[src/rtl/branch_pkg.sv]
// Shared types for the branch unit: opcode encodings and the opcode enum.
package branch_pkg;

    localparam logic [1:0] OP_NEXT_ENC = 2'b00;
    localparam logic [1:0] OP_PAGE_ENC = 2'b01;
    localparam logic [1:0] OP_ABS_ENC  = 2'b10;
    localparam logic [1:0] OP_RET_ENC  = 2'b11;

    typedef enum logic [1:0] {
        NEXT = OP_NEXT_ENC,
        PAGE = OP_PAGE_ENC,
        ABS  = OP_ABS_ENC,
        RET  = OP_RET_ENC
    } br_op_t;

endpackage

[src/rtl/return_stack.sv]
// Circular return-address stack: push overwrites the oldest entry when full,
// replace swaps the top in place, with sticky overflow/underflow flags.
module return_stack #(
    parameter int unsigned WIDTH     = 16,
    parameter int unsigned RAS_DEPTH = 4
) (
    input  logic                         clk,
    input  logic                         reset,
    input  logic                         push,
    input  logic                         pop,
    input  logic                         replace,
    input  logic [WIDTH-1:0]             wdata,
    output logic [WIDTH-1:0]             top,
    output logic [$clog2(RAS_DEPTH):0]   count,
    output logic                         overflow,
    output logic                         underflow
);

    localparam int unsigned PTR_W = $clog2(RAS_DEPTH);
    localparam int unsigned CNT_W = PTR_W + 1;
    localparam logic [CNT_W-1:0] FULL = CNT_W'(RAS_DEPTH);

    logic [WIDTH-1:0] mem_q [RAS_DEPTH];
    logic [PTR_W-1:0] tp_q, tp_d;
    logic [CNT_W-1:0] cnt_q, cnt_d;
    logic             ovf_q, ovf_d;
    logic             unf_q, unf_d;
    logic             wr_en;
    logic [PTR_W-1:0] wr_idx;
    logic             empty, full;

    assign empty = (cnt_q == '0);
    assign full  = (cnt_q == FULL);

    always_ff @(posedge clk or posedge reset) begin
        if (reset) begin
            tp_q  <= '0;
            cnt_q <= '0;
            ovf_q <= 1'b0;
            unf_q <= 1'b0;
        end else begin
            tp_q  <= tp_d;
            cnt_q <= cnt_d;
            ovf_q <= ovf_d;
            unf_q <= unf_d;
        end
    end

    // Entry contents are don't-care after reset, so the array has no reset.
    always_ff @(posedge clk) begin
        if (wr_en) begin
            mem_q[wr_idx] <= wdata;
        end
    end

    always_comb begin
        tp_d   = tp_q;
        cnt_d  = cnt_q;
        ovf_d  = ovf_q;
        unf_d  = unf_q;
        wr_en  = 1'b0;
        wr_idx = tp_q;
        // Replace on an empty stack degrades to a push plus underflow.
        if (push || (replace && empty)) begin
            tp_d   = tp_q + 1'b1;
            wr_en  = 1'b1;
            wr_idx = tp_q + 1'b1;
            if (full) begin
                ovf_d = 1'b1;
            end else begin
                cnt_d = cnt_q + CNT_W'(1);
            end
            if (replace) begin
                unf_d = 1'b1;
            end
        end else if (replace) begin
            wr_en  = 1'b1;
            wr_idx = tp_q;
        end else if (pop) begin
            if (empty) begin
                unf_d = 1'b1;
            end else begin
                tp_d  = tp_q - 1'b1;
                cnt_d = cnt_q - CNT_W'(1);
            end
        end
    end

    assign top       = empty ? '0 : mem_q[tp_q];
    assign count     = cnt_q;
    assign overflow  = ovf_q;
    assign underflow = unf_q;

endmodule

[src/rtl/branch_unit.sv]
// Registered PC with next-PC selection (sequential, page-relative, absolute,
// return) and a hardware return-address stack for nested calls.
module branch_unit
    import branch_pkg::*;
#(
    parameter int unsigned      WIDTH     = 16,
    parameter int unsigned      LO_BITS   = 8,
    parameter int unsigned      OFF_BITS  = 3,
    parameter int unsigned      RAS_DEPTH = 4,
    parameter logic [WIDTH-1:0] RESET_PC  = '0
) (
    input  logic                         clk,
    input  logic                         reset,
    input  logic                         stall,
    input  br_op_t                       op,
    input  logic                         link,
    input  logic                         carry,
    input  logic [WIDTH-1:0]             abs_target,
    input  logic [LO_BITS-1:0]           lo_target,
    input  logic [OFF_BITS-1:0]          page_off,
    output logic [WIDTH-1:0]             pc,
    output logic [WIDTH-1:0]             ras_top,
    output logic [$clog2(RAS_DEPTH):0]   ras_count,
    output logic                         ras_overflow,
    output logic                         ras_underflow
);

    localparam int unsigned HI_BITS = WIDTH - LO_BITS;

    logic [WIDTH-1:0]   pc_q, pc_d;
    logic [WIDTH-1:0]   pc_plus1;
    logic [HI_BITS-1:0] pc_hi, off_ext, page_hi;
    logic               ras_empty;
    logic               st_push, st_pop, st_replace;
    logic [WIDTH-1:0]   st_top;
    logic [$clog2(RAS_DEPTH):0] st_count;

    always_ff @(posedge clk or posedge reset) begin
        if (reset) begin
            pc_q <= RESET_PC;
        end else begin
            pc_q <= pc_d;
        end
    end

    assign pc_plus1 = pc_q + 1'b1;
    assign pc_hi    = pc_q[WIDTH-1:LO_BITS];
    // Size-casting a signed operand sign-extends the page offset.
    assign off_ext  = HI_BITS'($signed(page_off));
    assign page_hi  = pc_hi + off_ext + HI_BITS'(carry);
    assign ras_empty = (st_count == '0);

    always_comb begin
        pc_d = pc_q;
        if (!stall) begin
            case (op)
                NEXT:    pc_d = pc_plus1;
                PAGE:    pc_d = {page_hi, lo_target};
                ABS:     pc_d = abs_target;
                RET:     pc_d = ras_empty ? pc_plus1 : st_top;
                default: pc_d = pc_plus1;
            endcase
        end
    end

    // Stack control; a linked RET is a tail-call swap of the top entry.
    always_comb begin
        st_push    = 1'b0;
        st_pop     = 1'b0;
        st_replace = 1'b0;
        if (!stall) begin
            if (op == RET) begin
                st_replace = link;
                st_pop     = !link;
            end else begin
                st_push    = link;
            end
        end
    end

    return_stack #(
        .WIDTH     (WIDTH),
        .RAS_DEPTH (RAS_DEPTH)
    ) u_ras (
        .clk       (clk),
        .reset     (reset),
        .push      (st_push),
        .pop       (st_pop),
        .replace   (st_replace),
        .wdata     (pc_plus1),
        .top       (st_top),
        .count     (st_count),
        .overflow  (ras_overflow),
        .underflow (ras_underflow)
    );

    assign pc        = pc_q;
    assign ras_top   = st_top;
    assign ras_count = st_count;

endmodule

[config.mk]
export PLATFORM = asap7
export DESIGN_NAME = branch_unit
export DESIGN_NICKNAME = d
export VERILOG_FILES = /design/src/rtl/branch_pkg.sv /design/src/rtl/return_stack.sv /design/src/rtl/branch_unit.sv
export SDC_FILE = /design/constraint.sdc
export NUM_CORES = 1
export LEC_CHECK = 0
export BUFFER_PORTS_ARGS = -buffer_cell BUFx2_ASAP7_75t_R
export CORE_ASPECT_RATIO = 1.4
export CORE_MARGIN = 2.5
export CORE_UTILIZATION = 50
export CORNER = BC
export CTS_CLUSTER_DIAMETER = 15
export CTS_CLUSTER_SIZE = 40
export DETAILED_ROUTE_END_ITERATION = 12
export PLACE_DENSITY = 0.74
export RECOVER_POWER = 25
export REMOVE_ABC_BUFFERS = 1
export SLEW_MARGIN = 40
export SYNTH_ARGS = -nofsm -noshare
export SYNTH_HDL_FRONTEND = slang
export SYNTH_SLANG_ARGS = --single-unit
[constraint.sdc]
# times in ps, capacitances in fF
create_clock -name clk -period 270 [get_ports clk]
set_clock_uncertainty 15 [all_clocks]
set_input_delay 54 -clock clk [delete_from_list [all_inputs] [get_ports clk]]
set_output_delay 54 -clock clk [all_outputs]
set_load 1 [all_outputs]
---- Word-level counts from Yosys, hierarchy flattened ----
Memory sizes are Yosys's and may differ from the RTL's.
Cells that the tools add are included.
storage, ports and cells
  register bits after elaboration ......... 23
  bits in writable memories ............... 64
  input bits .............................. 34
  output and inout port bits .............. 37
  word-level logic and storage cells ...... 60
  memories kept ........................... 1
memories
  memory       depth  bits a word  read ports  clocked after Yosys merged registers in  write ports  RTL line            RTL
  u_ras.mem_q  4      16           1           0                                        1            return_stack.sv:23  logic [WIDTH-1:0] mem_q [RAS_DEPTH];
operators by class
  $add $sub $neg .......................... 7
  equality and inequality tests ........... 8
  mux-type cells .......................... 28
  reductions and logical operators ........ 11
operators with widths
  kind                                               number
  one-hot mux 16 bit (4 select lines)                1
  2-to-1 mux 16 bit                                  2
  adder 16 x 1 -> 16 bit (second input constant)     1
  2-to-1 mux 1 bit                                   15
  2-to-1 mux 3 bit                                   5
  2-to-1 mux 2 bit                                   5
  adder 8 x 1 -> 8 bit                               1
  adder 8 bit                                        1
  AND reduction 4 bit                                2
  != test 2 bit (second input constant)              3
  == test 2 bit (second input constant)              2
  nonzero test 2 bit                                 2
  adder 3 x 1 -> 3 bit (second input constant)       1
  == test 3 bit (second input constant)              1
  logical NOT 3 bit                                  1
  AND reduction 3 bit                                1
  subtractor 3 x 1 -> 3 bit (second input constant)  1
  adder 2 x 1 -> 2 bit (second input constant)       1
  == test 2 x 1 -> 1 bit (second input constant)     1
  logical NOT 2 bit                                  1
  != test 2 x 1 -> 1 bit (second input constant)     1
  AND reduction 2 bit                                1
  subtractor 2 x 1 -> 2 bit (second input constant)  1
  logical AND 1 bit                                  1
  2 further kinds                                    2

---- Logic depth before layout (Yosys ltp) ----
Gate-level depths: netlist of run 1.
  depth after elaboration ................. 8
  gate-level depth with buffers ........... 10
  mapped depth without buffers ............ 10

---- Hierarchy ----
From an unflattened synthesis of run 1, not the netlist that was laid out.
second synthesis, totals
  cells, all modules ...................... 605
  area total of the unflattened synthesis .. 80.059 um^2
by module, submodules not included
  module        times used  cells each  area each (um^2)  sequential area each (um^2)
  return_stack  1           411         55.404            21.316
  branch_unit   1           194         24.655            6.065

---- Worst setup path after synthesis of run 1 ----
OpenSTA, ideal clock, no wires.
  path type ............................... register to register
  start ................................... register pc_q[8] (netlist: pc[8])
  end ..................................... register pc_q[14] (netlist: pc[14])
  setup time .............................. 5.5 ps
  arrival ................................. 249.5 ps
  data required time ...................... 249.5 ps
  path slack .............................. 0.0 ps
  cell stages (with the launch flop) ...... 11
  path buffers ............................ 0
  period minus slack after synthesis ...... 270.0 ps
  cell sequence ........................... DFFASRHQNx1 > INVx1 > FAx1 > INVx1 > FAx1 > AND4x1 > OA21x2 > AO21x1 > XNOR2x2 > AO222x2 > AO21x1
on the way
  longest elaborated chain between the ends .. 3
  elaborated cells between the ends (all ways) .. 5
  those cells by class .................... add/sub (3); mux (2)
ends and longest elaborated chain
  item                                                              RTL line                              RTL
  start, declared                                                   branch_unit.sv:30                     logic [WIDTH-1:0] pc_q, pc_d;
  start signal, assigned                                            branch_unit.sv:42                     pc_q <= pc_d;
  adder 8 bit / adder 16 x 1 -> 16 bit (equally long branches)      branch_unit.sv:50, branch_unit.sv:46
  adder 8 x 1 -> 8 bit / 2-to-1 mux 16 bit (equally long branches)  branch_unit.sv:50, branch_unit.sv:60
  one-hot mux 16 bit (4 select lines) *                             branch_unit.sv:56                     case (op)
Every way passes the cells marked *; elsewhere a longest branch is shown, timed or not.
A chain may end at the register's enable or synchronous reset.

---- Final worst setup path of run 1 ----
  start ................................... register u_ras.tp_q[0]
  end ..................................... output ras_top[6]
on the way
  longest elaborated chain between the ends .. 2
ends and longest elaborated chain
  item                      RTL line            RTL
  start, declared           return_stack.sv:24  logic [PTR_W-1:0] tp_q, tp_d;
  start signal, assigned    return_stack.sv:42  tp_q <= tp_d;
  memory read (4 x 16 bit)  -
  2-to-1 mux 16 bit         return_stack.sv:89  assign top = empty ? '0 : mem_q[tp_q];
  end, declared             branch_unit.sv:22   output logic [WIDTH-1:0] ras_top,
No other way between the ends.

==> results of run 1 <==
-- stage by stage --
stage	util (%)	cell area (sq um)	setup WS, ps
after floorplan	-	73.0	-134
after global placement	57.2	84.5	-11.0
after detailed placement	57.2	84.5	-12.0
after CTS	61.3	90.4	-9.25
after global routing	61.0	90.1	-17.2
final	61.0	90.1	-9.25
-- flip-flops by register name (all words and copies together) (netlist names) --
register,flops
u_ras.count,3
u_ras.underflow,1
u_ras.mem_q,64
pc,16
u_ras.overflow,1
u_ras.tp_q,2
-- critical path, stage by stage (launching register included) --
cell                     delay, ps
DFFASRHQNx1_ASAP7_75t_R         45
BUFx6f_ASAP7_75t_R              18
BUFx12f_ASAP7_75t_R             14
BUFx16f_ASAP7_75t_R             17
NAND2x1_ASAP7_75t_R              6
OA211x2_ASAP7_75t_R             25
OA21x2_ASAP7_75t_R              18
BUFx3_ASAP7_75t_R               13
-- what timing repair did --
item | CTS | global route
cloned | 9 | 0
endpoints found under the setup margin | 17 | 18
endpoints found under the hold margin | 7 | 0
pin swaps | 8 | 10
resized for setup | 26 | 1
setup buffers | 7 | 0
hold buffers | 1 | 0
-- area by class of cell --
| class | count | area, sq um | share of cell area [%] |
|---|---|---|---|
| sequential | 87 | 27.4 | 30.4 |
| tie | 23 | 1.01 | 1.12 |
| multi-input combinational | 400 | 42.1 | 46.7 |
| clock buffer | 12 | 1.82 | 2.02 |
| clock inverter | 4 | 0.379 | 0.421 |
| timing repair buffer | 119 | 11.4 | 12.7 |
| tap | 106 | 3.09 | 3.43 |
| inverter | 66 | 2.92 | 3.24 |
-- final timing paths --
check                                                to  slack, ps  cells past startpoint
hold reg to reg            u_ras.mem_q[3][13]$_DFFE_PP_         30                      2
setup reg to reg                     pc[14]$_DFFE_PP0N_          2                     11
max in group asynchronous             pc[7]$_DFFE_PP0N_        174                      4
min in group clk                     pc[14]$_DFFE_PP0N_         20                      3
hold / removal              u_ras.underflow$_DFFE_PP0P_          8                      3
setup / recovery                             ras_top[6]         -9                      7
-- cell usage after synthesis (all sizes together) (4+ instances only) --
master,n
OAI21,4
NOR2,8
XNOR2,26
AND3,12
AND4,5
NAND2,102
INV,66
OR4,10
BUF,43
OA211,32
OA21,91
DFFASRHQN,23
OR2,4
OR3,9
DFFHQN,64
AO21,45
AO221,15
AND2,14
-- metal layers --
layer / vias up / share of wire (%) / GRT usage (%)
M7: - / 0 / 0
M6: 0 / 0 / 0
M5: 0 / 4.6 / 2.78
M4: 58 / 13 / 2.66
M3: 424 / 52 / 16.7
M2: 3273 / 31 / 15.2
M1: 2221 / - / -
-- power breakdown --
| part | internal (uW) | switching, uW | leakage [uW] |
|---|---|---|---|
| logic | 1120 | 803 | 0.0401 |
| clock network | 190 | 186 | 0.00189 |
| registers | 871 | 186 | 0.0119 |
-- logic make-up (layout without fill, tap and decap cells) --
family / Yosys count / after routing / synth area share (%)
simple gates: 170 / 170 / 20.3
flops: 87 / 87 / 36.4
xor+xnor: 27 / 27 / 5.75
other cells: 1 / 23 / 0.0581
buf+inv: 109 / 201 / 8.16
compound gates: 199 / 199 / 28.4
fa+ha+maj: 4 / 4 / 0.891
==> Flow_metrics.wiki, run 1 <==
{| class="wikitable"
! Metric !! Value
|-
| Violated checks || setup timing
|-
| Arrival time at the worst endpoint || 210 ps
|-
| Worst hold path type || input pin to async pin
|-
| Setup repair after global routing missed its margin || true
|-
| Number of library cell types mapped by synthesis || 33
|-
| Clock tree from TritonCTS || built
|-
| Required @ worst endpoint || 201 ps
|-
| Final Wtd Congestion || 0.549
|-
| Remaining DRCs || 0
|-
| Most frequent cells in the layout || NAND2x1_ASAP7_75t_R (95), OA21x2_ASAP7_75t_R (91), INVx1_ASAP7_75t_R (64), DFFHQNx1_ASAP7_75t_R (64), BUFx2_ASAP7_75t_R (63)
|-
| Final period demand of the worst path || roughly 280 ps
|-
| Most common cell after layout, fill and taps aside || NAND2x1_ASAP7_75t_R
|-
| Power per cell area || 37300 nW/um^2
|-
| Max Transition Viols Final || 0
|-
| Level count of the clock H-tree || 3
|-
| Post-Syn Area || 75.3 sq um
|-
| Number of design-rule violations left by the first detailed-router iteration || 110
|-
| Tot GR Track Use || 7.74%
|-
| Synth-to-layout area growth || 19.7%
|-
| Vias in the first global route || 5540
|-
| Die Outline Area || between 200 and 300 sq um
|-
| Total detailed-routing wirelength || 1.94 mm
|-
| Clock root buffer || BUFx4_ASAP7_75t_R
|-
| Yosys warns || 1
|-
| Synth Area per Inst || about 0.13 sq um
|-
| Pin count of the biggest net entering global routing || 23
|-
| Fraction of registers with async set or reset after synthesis || 26.4%
|-
| Diode insertion count for antenna repair || 0
|-
| M4 layer wire length in the routed design || 245 microns
|-
| Row count || 53
|-
| Via/cell ratio || 7.31
|-
| Worst ir drop on vdd || 11.4 mV
|-
| Remaining number of nets flagged by the antenna check after routing || 0
|-
| Sum of internal, switching and leakage power || 3360 uW
|-
| Initial cell density of the core || 51.0%
|-
| Crit path launch type || flip-flop
|-
| Worst-Margin Slew || ~65 ps
|-
| Port-buffer cells || 70
|-
| Total number of vias || 5976
|-
| Highest achievable clock rate || ~3.6 GHz
|-
| Leakage dissipation || between 0.05 and 0.06 uW
|-
| Max FO, Critical Path || 5
|-
| Worst setup path class || flip-flop to output pin
|-
| Capturing element type of the critical path || output pin
|-
| Result of the run || finished with violations
|-
| Total congestion overflow after global routing || 0
|-
| Final hold slack || 8.19 ps
|-
| Top cells by area, synth || DFFHQNx1_ASAP7_75t_R (25%), OA21x2_ASAP7_75t_R (12%), NAND2x1_ASAP7_75t_R (12%)
|-
| Number of cells in the design after placement || 785
|-
| Total number of clock tree sinks || 87
|-
| Die extent in y || 19.5 microns
|-
| Total CTS buffers || 9
|-
| Routed wire per std cell || between 2 and 2.5 microns
|-
| Mapped Cells || 597
|-
| Initial DRT Pass Iterations || 4
|-
| Final net count || 742
|-
| Setup tns final || -116 ps
|-
| CTS Buffer Depth || 2
|-
| Final count of hold timing violations || 0
|-
| Final-report setup violation count || 15
|-
| Floorplan die width || 15.4 microns
|-
| M3 WL || 1.01 mm
|-
| Wire length of the first global-routing pass || roughly 3.0 mm
|-
| Share of the synthesized area in the top cell type || 24.8%
|-
| Top cell type by total area after synthesis || DFFHQNx1_ASAP7_75t_R
|-
| Number of register bits inferred by synthesis || 87
|-
| Post-DP HPWL || 1.30 mm
|-
| Clk slew on worst S/H paths || 21 ps
|-
| Core region area || 148 sq um
|-
| Launching instance or port of the critical path || u_ras.tp_q[0]$_DFFE_PP0P_
|-
| Number of cells in the finished layout apart from fillers || between 800 and 900
|-
| # Max-Cap Violations || 0
|-
| Sequential element share of the synthesized area || between 30% and 40%
|-
| Critical R2R Launch || pc[8]$_DFFE_PP0N_
|-
| Clock latency on the worst-skew pair || between 50 and 60 ps
|-
| Flip-flop cell with the highest count after synthesis || DFFHQNx1_ASAP7_75t_R
|-
| Minimum setup slack in the final design || -9.25 ps
|-
| Proportion of layout cells with a drive suffix above 1 || 45.1%
|-
| Relative slew slack || about four fifths
|-
| Final period utilization || 103%
|-
| M2 wire length || 599 microns
|-
| Filler Cells Inserted || roughly 800
|-
| Count of boundary I/O pins || 71
|}
Power figures use the tool's default switching activity.
==> run 2, diff against run 1 <==
Settings changed: RECOVER_POWER 25 to default, SYNTH_HIERARCHICAL from default to 1, SYNTH_MINIMUM_KEEP_SIZE from default to 0.
==> run 2 against run 1 <==
Effect of this change:
- the flow still finishes with violations (setup timing)
- routed wire length is 6.4% higher
- via count is 5.1% higher
- total power is 4.8% lower
- count of clock-buffer cells in the layout is 1 higher
- die area is 4.5% higher
- synthesized cell count is 1.3% higher
- clock power is 1% higher
- hold slack better by 1.7 ps
- combinational power is 9% lower
- area after synthesis is 6.4% higher
- flip-flop and latch count stayed put
- register-to-register slack better by 2 ps
- largest cell class unchanged
==> Flow_metrics.wiki, run 2 <==
{| class="wikitable"
! Metric !! Value
|-
| Pin count of the biggest net entering global routing || 42
|-
| Worst setup path class || flip-flop to output pin
|-
| Remaining DRCs || 0
|-
| Core region area || 155 sq um
|-
| Remaining number of nets flagged by the antenna check after routing || 0
|-
| Result of the run || finished with violations
|-
| Final Core Density || 59.5%
|-
| Total detailed-routing wirelength || 2.07 mm
|-
| Number of cells in the design after placement || 795
|-
| Worst ir drop on vdd || around 10 mV
|-
| Cell with the most instances after synthesis || INVx1_ASAP7_75t_R
|-
| Share of the synthesized area in the top cell type || 23.3%
|-
| Synth Area per Inst || 0.132 sq um
|-
| Final period utilization || 103%
|-
| Top cells by area, synth || DFFHQNx1_ASAP7_75t_R (23%), DFFASRHQNx1_ASAP7_75t_R (11%), OA21x2_ASAP7_75t_R (5.7%)
|-
| Total CTS buffers || 9
|-
| Top cell type by total area after synthesis || DFFHQNx1_ASAP7_75t_R
|-
| Most common cell after layout, fill and taps aside || INVx1_ASAP7_75t_R
|-
| Required @ worst endpoint || 201 ps
|-
| Routed wire per std cell || 2.52 microns
|-
| Number of register bits inferred by synthesis || 87
|-
| Post-Syn Area || 80.1 sq um
|-
| Tot GR Track Use || 7.57%
|-
| Violated checks || setup timing
|-
| Die Outline Area || 313 sq um
|-
| Initial DRT Pass Iterations || 4
|-
| Via/cell ratio || around 7.7
|-
| Slowest cell on the critical path || DFFASRHQNx1_ASAP7_75t_R
|-
| Clk slew on worst S/H paths || approximately 21 ps
|-
| M4 layer wire length in the routed design || roughly 180 microns
|-
| Compound-gate portion of the synthesized area || 34.0%
|-
| Post-DP HPWL || 1.48 mm
|-
| Port-buffer cells || 70
|-
| Crit path launch type || flip-flop
|-
| Number of library cell types mapped by synthesis || 44
|-
| Fraction of registers with async set or reset after synthesis || a little over a quarter
|-
| Mapped Cells || 605
|-
| Yosys warns || 33
|-
| Clock root buffer || BUFx4_ASAP7_75t_R
|-
| Die extent in y || 20.0 microns
|-
| Synth-to-layout area growth || 15.3%
|-
| Largest reg by FF count || u_ras/mem_q
|-
| Cell-by-cell listing of the critical path || BUFx6f -> INVx6 -> NAND2x1 -> OA211x2 -> OA21x2 -> BUFx2
|-
| Sum of internal, switching and leakage power || ~3200 uW
|-
| Vias in the first global route || between 5000 and 6000
|-
| Flip-flop cell with the highest count after synthesis || DFFHQNx1_ASAP7_75t_R
|-
| Leakage dissipation || approximately 0.053 uW
|-
| Final-report setup violation count || 16
|-
| Level count of the clock H-tree || 3
|-
| Capturing element type of the critical path || output pin
|-
| Max Transition Viols Final || 0
|-
| Worst-Margin Slew || 105 ps
|-
| Floorplan die width || 15.7 microns
|-
| Simple-gate share of the synthesized area || between 10% and 20%
|-
| Row count || 54
|-
| Minimum setup slack in the final design || -7.84 ps
|-
| Wire length of the first global-routing pass || 3.08 mm
|-
| Final period demand of the worst path || 278 ps
|-
| Final hold slack || 9.86 ps
|-
| # Max-Cap Violations || 0
|-
| Synthesized-area fraction occupied by adder cells || 0.838%
|-
| Final count of hold timing violations || 0
|-
| Delay of the slowest cell on the worst path || 54 ps
|-
| Initial cell density of the core || 51.6%
|-
| Power per cell area || between 30000 and 40000 nW/um^2
|-
| Main combinational cell family by area after synthesis || compound AO/OA/AOI/OAI gates
|-
| M3 WL || 1.10 mm
|-
| Final net count || 743
|-
| M2 wire length || 716 microns
|-
| Relative slew slack || around 67%
|-
| Highest achievable clock rate || 3.60 GHz
|-
| Clock tree from TritonCTS || built
|-
| Proportion of layout cells with a drive suffix above 1 || a little over two fifths
|-
| Count of boundary I/O pins || 71
|-
| Arrival time at the worst endpoint || 209 ps
|-
| Total congestion overflow after global routing || 0
|-
| Filler Cells Inserted || 800
|-
| Number of cells in the finished layout apart from fillers || slightly above 800
|-
| Setup repair after global routing missed its margin || true
|-
| Most frequent cells in the layout || INVx1_ASAP7_75t_R (68), DFFHQNx1_ASAP7_75t_R (64), BUFx2_ASAP7_75t_R (61)
|-
| Sequential element share of the synthesized area || 34.2%
|-
| Diode insertion count for antenna repair || 0
|-
| Final Wtd Congestion || approximately 0.57
|-
| CTS Buffer Depth || 2
|-
| Max FO, Critical Path || 8
|-
| XOR/XNOR Fraction of Synth Area || 3.81%
|-
| Clock latency on the worst-skew pair || slightly below 50 ps
|-
| Total number of clock tree sinks || 87
|-
| Worst hold path type || input pin to async pin
|-
| Most instantiated cells after synthesis || INVx1_ASAP7_75t_R (69), DFFHQNx1_ASAP7_75t_R (64), OA21x2_ASAP7_75t_R (45), NOR2x1_ASAP7_75t_R (44)
|-
| Number of flip-flops in the largest register || 64
|-
| Total number of vias || 6280
|-
| Number of design-rule violations left by the first detailed-router iteration || ~180
|}
[run 2: path summary, 6_finish.rpt]
check,from,to,slack [ps],depth (start not counted)
worst max-delay path,u_ras/tp_q[0]$_DFFE_PP0P_,ras_top[6],-8,6
worst min-delay path,reset,u_ras/overflow$_DFFE_PP0P_,10,3
worst max register to register,pc[8]$_DFFE_PP0N_,pc[14]$_DFFE_PP0N_,4,10
worst min register to register,u_ras/mem_q[2][1]$_DFFE_PP_,u_ras/mem_q[2][1]$_DFFE_PP_,30,2
max in group asynchronous,reset,pc[10]$_DFFE_PP0N_,194,3
min in group clk,stall,pc[13]$_DFFE_PP0N_,18,3
[run 2: through the flow]
stage,instance area [sq um],setup TNS [ps],worst slack [ps]
floorplan,76.3,-7568,-93.8
global placement,88.7,-13.5,-4.91
detailed placement,88.7,-15.4,-5.80
CTS,91.7,-60.2,-5.38
global route,92.3,-201,-14.2
finish,92.3,-101,-7.84
[run 2: per-layer routing]
metal / global-route usage [%] / share of wire, %
M7: 0 / 0
M6: 0 / 0
M5: 2.38 / 3.5
M4: 1.64 / 8.7
M3: 16.7 / 53
M2: 15.6 / 35
[run 2: critical path: cells and delay by family (launching register included)]
kind | cells | cell delay [ps]
buffers and inverters | 3 | 51
AND/OR/NAND/NOR | 1 | 7
flip-flops | 1 | 54
AO/OA/AOI/OAI | 2 | 44
[run 2: logic make-up (layout without fill, tap and decap cells)]
logic type / after synthesis / count (layout)
simple gates: 145 / 146
flops: 87 / 87
other cells: 2 / 23
xor+xnor: 19 / 19
fa+ha+maj: 4 / 4
compound gates: 227 / 227
buf+inv: 121 / 206
[run 2: layout make-up]
class | instances | area, sq um | area share, %
tie | 23 | 1.01 | 1.09
sequential | 87 | 27.4 | 29.7
timing repair inverter | 2 | 0.204 | 0.221
multi-input combinational | 396 | 45.0 | 48.8
timing repair buffer | 118 | 10.1 | 11.0
clock inverter | 3 | 0.219 | 0.237
clock buffer | 13 | 2.03 | 2.19
tap | 108 | 3.15 | 3.41
inverter | 70 | 3.18 | 3.44
[run 2: where the power goes]
group	total [uW]	switching [uW]	internal (uW)
combinational	1750	830	916
sequential	1070	187	884
clock	379	178	201
total	3200	1190	2000
[run 2: repair_timing]
| item | in CTS | in global routing |
|---|---|---|
| hold buffers | 1 | 0 |
| setup buffers | 1 | 3 |
| endpoints found under the setup margin | 16 | 18 |
| pin swaps | 1 | 2 |
| endpoints found under the hold margin | 7 | 0 |
| cloned | 3 | 1 |
| gates resized for setup | 15 | 12 |
==> run 3, diff against run 2 <==
Settings changed: CORE_ASPECT_RATIO 1.4 to default.
==> run 3 against run 2 <==
Effect of this change:
- the run still ends with setup timing unresolved
- routed wire length is 4.6% lower
- total power down 0.66%
- first-iteration DRC count increased by 13%
- critical path depth did not move
- final area is 0.46% lower
- fmax is 1.1% lower
- count of clock-buffer cells in the layout up 3
- clock power about the same
- via count down 0.57%
- non-clock buffer count up 2
- utilization fell by 0.71 points
- combinational power down 2%
- critical path type unchanged
- largest cell class unchanged
- highest routed layer unchanged
==> Flow_metrics.wiki, run 3 (same netlist as run 2, synthesis figures left out) <==
{| class="wikitable"
! Metric !! Value
|-
| Final-report setup violation count || 16
|-
| Setup repair after global routing missed its margin || true
|-
| Most common cell after layout, fill and taps aside || INVx1_ASAP7_75t_R
|-
| Number of cells in the design after placement || 780
|-
| CTS Buffer Depth || 2
|-
| Proportion of layout cells with a drive suffix above 1 || 43.4%
|-
| Filler Cells Inserted || slightly above 800
|-
| Capturing element type of the critical path || output pin
|-
| Remaining DRCs || 0
|-
| Worst ir drop on vdd || ~8 mV
|-
| Relative slew slack || 63.6%
|-
| Clock tree from TritonCTS || built
|-
| Routed wire per std cell || around 2.5 microns
|-
| Number of cells in the finished layout apart from fillers || between 800 and 900
|-
| Sum of internal, switching and leakage power || 3170 uW
|-
| Storage element area || 27.4 sq um
|-
| Setup tns final || -111 ps
|-
| Wire length of the first global-routing pass || 3.01 mm
|-
| Most frequent cells in the layout || INVx1_ASAP7_75t_R (67), DFFHQNx1_ASAP7_75t_R (64), BUFx2_ASAP7_75t_R (62)
|-
| Row count || 46
|-
| Floorplan die width || roughly 18 microns
|-
| Power per cell area || 34500 nW/um^2
|-
| Final Core Density || between 50% and 60%
|-
| Required @ worst endpoint || 201 ps
|-
| Slowest cell on the critical path || DFFASRHQNx1_ASAP7_75t_R
|-
| Delay of the slowest cell on the worst path || 55 ps
|-
| Crit path launch type || flip-flop
|-
| Diode insertion count for antenna repair || 0
|-
| Pin count of the biggest net entering global routing || 24
|-
| Die Outline Area || about 310 sq um
|-
| Vias in the first global route || 5662
|-
| Count of boundary I/O pins || ~70
|-
| Multi-input gate area || 45.2 sq um
|-
| Post-DP HPWL || 1.45 mm
|-
| Total congestion overflow after global routing || 0
|-
| Clock root buffer || BUFx4_ASAP7_75t_R
|-
| Final net count || about 740
|-
| Number of design-rule violations left by the first detailed-router iteration || 202
|-
| Violated checks || setup timing
|-
| Worst-Margin Slew || 117 ps
|-
| Final period demand of the worst path || 281 ps
|-
| Initial DRT Pass Iterations || 5
|-
| Leakage dissipation || 0.0525 uW
|-
| Final period utilization || 104%
|-
| Remaining number of nets flagged by the antenna check after routing || 0
|-
| Final Wtd Congestion || 0.591
|-
| Final hold slack || 8.96 ps
|-
| Port-buffer cells || 70
|-
| Max Transition Viols Final || 0
|-
| Result of the run || finished with violations
|-
| Number of flip-flops in the largest register || 64
|-
| Total number of clock tree sinks || 87
|-
| Initial cell density of the core || approximately half
|-
| # Max-Cap Violations || 0
|-
| Highest achievable clock rate || 3.56 GHz
|-
| Via/cell ratio || ~7.8
|-
| Level count of the clock H-tree || 3
|-
| Worst setup path class || flip-flop to output pin
|-
| Max FO, Critical Path || 13
|-
| Tot GR Track Use || between 7 and 8%
|-
| Total number of vias || roughly 6200
|-
| Largest reg by FF count || u_ras/mem_q
|-
| Arrival time at the worst endpoint || roughly 210 ps
|-
| Synth-to-layout area growth || 14.8%
|-
| Die extent in y || 17.7 microns
|-
| Total CTS buffers || 9
|-
| Worst hold path type || input pin to async pin
|-
| Core region area || 156 sq um
|-
| Clock latency on the worst-skew pair || about 50 ps
|-
| Total detailed-routing wirelength || ~2.0 mm
|-
| Cell-by-cell listing of the critical path || INVx3 -> BUFx6f -> NAND2x1 -> OA211x2 -> OA21x2 -> BUFx2
|-
| Clk slew on worst S/H paths || 21 ps
|-
| Minimum setup slack in the final design || -11.0 ps
|-
| Final count of hold timing violations || 0
|}
-- run 3: cell types whose count changed in the layout (fill, tap and decap cells not counted), sizes merged --
cell  delta
BUF      +5
INV      -5
-- run 3: final cells by class --
type / count / share of cell area [%]
clock buffer: 16 / 2.46
tie: 23 / 1.09
sequential: 87 / 29.8
multi-input combinational: 396 / 49.1
inverter: 70 / 3.39
timing repair buffer: 120 / 11.2
tap: 92 / 2.92
-- run 3: stage by stage --
step	worst slack (ps)	cell area (sq um)
2_1_floorplan	-93.8	76.3
3_3_place_gp	-2.66	88.2
3_5_place_dp	-5.08	88.2
4_1_cts	-9.30	90.9
5_1_grt	-16.0	91.9
6_report	-11.0	91.9
-- run 3: timing repair --
action,4_1_cts,5_1_grt
endpoints found under the hold margin,7,0
cloned,0,2
endpoints found under the setup margin,16,19
setup buffers,1,4
resized for setup,13,11
hold buffers,1,0
pin swaps,0,8
-- run 3: final timing paths --
path	from	to	slack, ps	depth (start not counted)
max	u_ras/tp_q[0]$_DFFE_PP0P_	ras_top[11]	-11	6
min	reset	u_ras/underflow$_DFFE_PP0P_	9	3
max reg2reg	pc[8]$_DFFE_PP0N_	pc[12]$_DFFE_PP0N_	7	10
min reg2reg	u_ras/mem_q[2][1]$_DFFE_PP_	u_ras/mem_q[2][1]$_DFFE_PP_	30	2
max in group asynchronous	reset	pc[2]$_DFFE_PP0N_	190	3
min in group clk	abs_target[13]	pc[13]$_DFFE_PP0N_	22	4
-- run 3: critical path, delay by kind of cell (launching register included) --
family / cells / cell delay [ps]
DFF: 1 / 55
and+or+nand+nor: 1 / 7
buffers and inverters: 3 / 52
AOI/OAI and AO/OA: 2 / 44
-- run 3: routing by layer --
| layer | vias up | routed length (microns) | global-route usage [%] |
|---|---|---|---|
| M5 | 0 | 54 | 1.90 |
| M7 | - | 0 | 0 |
| M3 | 461 | 907 | 14.6 |
| M2 | 3406 | 751 | 17.3 |
| M1 | 2327 | - | - |
| M4 | 50 | 256 | 3.04 |
| M6 | 0 | 0 | 0 |
-- run 3: where the power goes --
group	internal (uW)	total [uW]	switching (uW)
registers	884	1080	197
logic	925	1710	787
clock network	213	381	168
